## src/rtl/bus_xfer_ctrl.sv

```systemverilog
// Register-transfer sequencer: strobes source rd_bar (or drives an immediate byte),
// then the destination wr_bar, with every output taken straight from a flop.
module bus_xfer_ctrl #(
    parameter int unsigned NREGS = 8,
    parameter int unsigned AW    = $clog2(NREGS)
) (
    input  logic             clk,
    input  logic             rst,
    input  logic             req,
    input  logic [AW-1:0]    src,
    input  logic [AW-1:0]    dst,
    input  logic             src_imm,
    input  logic [7:0]       imm,
    output logic [NREGS-1:0] rd_bar,
    output logic [NREGS-1:0] wr_bar,
    output logic             bus_oe,
    output logic [7:0]       bus_d,
    output logic             busy,
    output logic             done,
    output logic             err
);

    typedef enum logic [1:0] {StIdle, StDrive, StLatch, StHold} state_e;

    state_e           state_q, state_d;
    logic [AW-1:0]    src_q, src_d;
    logic [AW-1:0]    dst_q, dst_d;
    logic             imm_sel_q, imm_sel_d;
    logic [7:0]       imm_q, imm_d;

    logic [NREGS-1:0] rd_bar_d, wr_bar_d;
    logic             bus_oe_d, busy_d, done_d, err_d;
    logic [7:0]       bus_d_d;
    logic             cmd_legal;

    always_comb begin
        cmd_legal = 1'b1;
        if (32'(dst) >= NREGS) begin
            cmd_legal = 1'b0;
        end
        if (!src_imm && ((32'(src) >= NREGS) || (src == dst))) begin
            cmd_legal = 1'b0;
        end
    end

    // Outputs are decoded from the next state so the registered strobes line up
    // with the state they belong to.
    always_comb begin
        state_d   = state_q;
        src_d     = src_q;
        dst_d     = dst_q;
        imm_sel_d = imm_sel_q;
        imm_d     = imm_q;
        done_d    = 1'b0;
        err_d     = 1'b0;

        unique case (state_q)
            StIdle: begin
                if (req) begin
                    if (cmd_legal) begin
                        state_d   = StDrive;
                        src_d     = src;
                        dst_d     = dst;
                        imm_sel_d = src_imm;
                        imm_d     = imm;
                    end else begin
                        err_d = 1'b1;
                    end
                end
            end
            StDrive: state_d = StLatch;
            StLatch: state_d = StHold;
            StHold: begin
                state_d = StIdle;
                done_d  = 1'b1;
            end
            default: state_d = StIdle;
        endcase

        rd_bar_d = '1;
        wr_bar_d = '1;
        bus_oe_d = 1'b0;
        bus_d_d  = 8'h00;
        busy_d   = (state_d != StIdle);

        if (busy_d) begin
            if (imm_sel_d) begin
                bus_oe_d = 1'b1;
                bus_d_d  = imm_d;
            end else begin
                for (int unsigned i = 0; i < NREGS; i++) begin
                    rd_bar_d[i] = (src_d != AW'(i));
                end
            end
        end
        if (state_d == StLatch) begin
            for (int unsigned i = 0; i < NREGS; i++) begin
                wr_bar_d[i] = (dst_d != AW'(i));
            end
        end
    end

    always_ff @(posedge clk) begin
        if (rst) begin
            state_q   <= StIdle;
            src_q     <= '0;
            dst_q     <= '0;
            imm_sel_q <= 1'b0;
            imm_q     <= 8'h00;
            rd_bar    <= '1;
            wr_bar    <= '1;
            bus_oe    <= 1'b0;
            bus_d     <= 8'h00;
            busy      <= 1'b0;
            done      <= 1'b0;
            err       <= 1'b0;
        end else begin
            state_q   <= state_d;
            src_q     <= src_d;
            dst_q     <= dst_d;
            imm_sel_q <= imm_sel_d;
            imm_q     <= imm_d;
            rd_bar    <= rd_bar_d;
            wr_bar    <= wr_bar_d;
            bus_oe    <= bus_oe_d;
            bus_d     <= bus_d_d;
            busy      <= busy_d;
            done      <= done_d;
            err       <= err_d;
        end
    end

endmodule

```

## config.mk

```make
export PLATFORM = asap7
export DESIGN_NAME = bus_xfer_ctrl
export DESIGN_NICKNAME = d
export VERILOG_FILES = /design/src/rtl/bus_xfer_ctrl.sv
export SDC_FILE = /design/constraint.sdc
export NUM_CORES = 1
export LEC_CHECK = 0
export CAP_MARGIN = 20
export CORE_MARGIN = 1.2
export CORE_UTILIZATION = 65
export CORNER = WC
export CTS_CLUSTER_DIAMETER = 20
export DETAILED_ROUTE_END_ITERATION = 12
export DONT_BUFFER_PORTS = 1
export PLACE_DENSITY = 0.84
export SETUP_SLACK_MARGIN = 30.0
export SKIP_LAST_GASP = 1
export SLEW_MARGIN = 20
export SYNTH_ARGS = -nofsm -noshare
export SYNTH_HDL_FRONTEND = slang
export SYNTH_SLANG_ARGS = --single-unit
```

## constraint.sdc

```tcl
# times in ps, capacitances in fF
create_clock -name clk -period 590 [get_ports clk]
set_input_delay 177 -clock clk [delete_from_list [all_inputs] [get_ports clk]]
set_output_delay 177 -clock clk [all_outputs]
set_load 10 [all_outputs]
```

==> reports/metrics.yaml <==
outcome: "finished clean"
detailed_place.area_um2: 29.6
fin_area_um2: 30.4
cpPeakStageDelay_ps: 87
cp_slowest_cell: "DFFHQNx1_ASAP7_75t_R"
tritoncts: "done"
first_global_vias: 1749
cts.sinks: 45
syn_avg_cell_area_um2: 0.130
cts_inserted_buffers: 5
die-area_um2: 84.4
post_synth_inst_count: 231
dpl.hpwl_um: 391
remaining_drc_errors: 0
worst_ir_drop_vdd_mv: 1.37
route.vias.total: 1945
worst_skew_pair.late_latency_ps: 83
fmaxAchievable_mhz: 2350
crit_start: "done"
setup.worst_path.end: "done"
reg2reg_to: "bus_d[2]"
drt_pass1_iterations: 3
fp-row-count: 24
path_cells: "INVx1"
final-setup-viol-count: 0
die_h_um: 9.19
finalWorstSetupSlack_ps: 164
finalNetCount: 240
routed_wl_um: 503
grtUsageTotal: 0.0737
io_buffers: 0
clock_slew_seen_by_the_registers_of_the_worst_setup_and_hold_paths_ps: 62
die_width_um: 9.19
grt_start_max_net_pins: 22
io-pin-count: 46
worstPathMaxFanout: 1
synth_cell_type_count: 24
finalCoreUtilization: 0.702
cts_hold_repair.buffers: 0
initial_core_util: 0.690
place_worst_setup_slack_ps: 78.7
max-clock-path-buffers: 2
power_density_nw_per_um2: 5480
regToRegSetupSlack_ps: 174
critical_path.endpoint_type: "output pin"
clock_tree_skew_after_final_layout_ps: 10.1
finalHoldViolations: 0
fp.coreArea_um2: 43.4
rr_worst_depth: 4
globalplace.congestion: 0.493
drv_slew: 0
synth.net_count: 249
fillers: 216
tns_ps: 0
grt_overflow_total: 0
crit_path_leading_delay_family: "flip-flops"
clock_root_cell: "BUFx2_ASAP7_75t_R"
final_min_period_over_clock_period: 0.723
holdCritPathClass: "in2reg"
detailedRoute.firstIterationViolations: 73
tightest_slew_ps: 159
grt_setup_unrepaired: "no"
clock_tree.htree_level_count: 2
wire_per_inst_um: 1.86
required_ps: 413
remaining_max_slew_budget_at_the_tightest_pin: 0.502
worst_setup_sp_type: "flip-flop"
critPathArrivalTime_ps: 249
synth_async_sr_flop_share: 0
num_antenna_cells: 0
layout-drive-gt1-share: 0.206
synth-seq-cells: 45
p_leak_uw: 0.323
detailroute.wirelength.m3_um: 249
m2_length_um: 174
grt_pass1_wl_um: 817
cp.buffers_inverters: 1
worstSetupPathDepth: 1
m4WireLength_um: 51
postCtsSetupRepairBufs: 0
ys.warnings.count: 1
multi_input_area_um2: 12.7
critPathKind: "reg2out"
period_minus_slack_ps: 426
hold-worst-slack_ps: 69.9
ys_seq_area_frac: 0.438
synth_area_um2: 29.9
timing.rr.start: "state_q[0]"
layout.area.seq_um2: 13.1
ys_dominant_reg_cell: "DFFHQNx1_ASAP7_75t_R"
cts_resized: 0
cap_violations: 0
avgViaCountPerCell: 7.18
area_growth_syn_to_layout_pct: 1.70
top_layer: "M5"
antenna_left: 0
## registers in the layout, indices dropped and copies added (netlist names), 2 cells and up
signal	cells
src_q	3
bus_d	8
state_q	2
wr_bar	8
imm_q	8
dst_q	3
rd_bar	8
## cells in the mapped netlist (5+ instances only)
master / instances / area share
AO21x1_ASAP7_75t_R: 25 / 0.073
BUFx6f_ASAP7_75t_R: 6 / 0.029
OA211x2_ASAP7_75t_R: 10 / 0.039
AO221x1_ASAP7_75t_R: 5 / 0.024
AND4x1_ASAP7_75t_R: 7 / 0.024
AND2x2_ASAP7_75t_R: 6 / 0.018
OR3x1_ASAP7_75t_R: 8 / 0.023
DFFHQNx1_ASAP7_75t_R: 45 / 0.44
OR4x1_ASAP7_75t_R: 11 / 0.038
NAND2x1_ASAP7_75t_R: 10 / 0.029
AND3x1_ASAP7_75t_R: 9 / 0.026
INVx1_ASAP7_75t_R: 46 / 0.067
OAI21x1_ASAP7_75t_R: 5 / 0.019
BUFx2_ASAP7_75t_R: 11 / 0.027
## cell type report
cell class	count	area share
Inverter	46	0.0661
Timing Repair Buffer	5	0.0120
Clock buffer	8	0.0263
Multi-Input combinational cell	119	0.419
Tap cell	48	0.0460
Sequential cell	45	0.431
## cells by family (layout without fill, tap and decap cells)
group           after synthesis  in the layout  synth area share
flops                        45             45             0.438
xor+xnor                      7              7            0.0375
simple gates                 55             55             0.172
compound gates               57             57             0.216
buf+inv                      67             59             0.136
## how the worst min path moves through the flow
| stage | start | to | slack, ps | depth (start not counted) |
|---|---|---|---|---|
| finish | rst | state_q[0] | 70 | 1 |
| detailed placement | imm_q[6] | imm_q[6] | 95 | 2 |
| global placement | imm_q[4] | imm_q[4] | 94 | 2 |
| global route | rst | state_q[0] | 63 | 1 |
| floorplan | imm_q[2] | imm_q[2] | 92 | 2 |
| CTS | rst | state_q[0] | 69 | 1 |
## stage by stage
| step | power, uW | cells |
|---|---|---|
| final | 167 | 271 |
| after global routing | 171 | 271 |
| after CTS | 167 | 271 |
| after detailed placement | 131 | 263 |
| after global placement | 130 | 263 |
| after floorplan | 131 | 231 |
## layout by cell type (no fill, tap or decap), drive strengths merged
cell type  instances
DFFHQN            45
OA211             10
OR3                8
AOI21              4
AND4               7
AND3               9
AO211              4
AND2               6
XOR2               3
OR4               11
OR2                2
AO221              5
OA21               4
NOR2               1
NAND2             10
OAI21              5
NAND3              1
INV               46
AO21              25
XNOR2              4
BUF               13
## power breakdown
group / internal (uW) / switching, uW / total (uW)
clock network: 17.2 / 21.6 / 38.8
registers: 80.5 / 4.22 / 84.8
logic: 16.0 / 27.1 / 43.2
total: 114 / 53.0 / 167
## layer usage
layer,GRT usage,vias to the layer above
M1,-,742
M2,0.146,1023
M3,0.150,147
M4,0.0304,33
M5,0.0321,0
M6,0,0
M7,0,-
(Power assumes the default switching activity.)
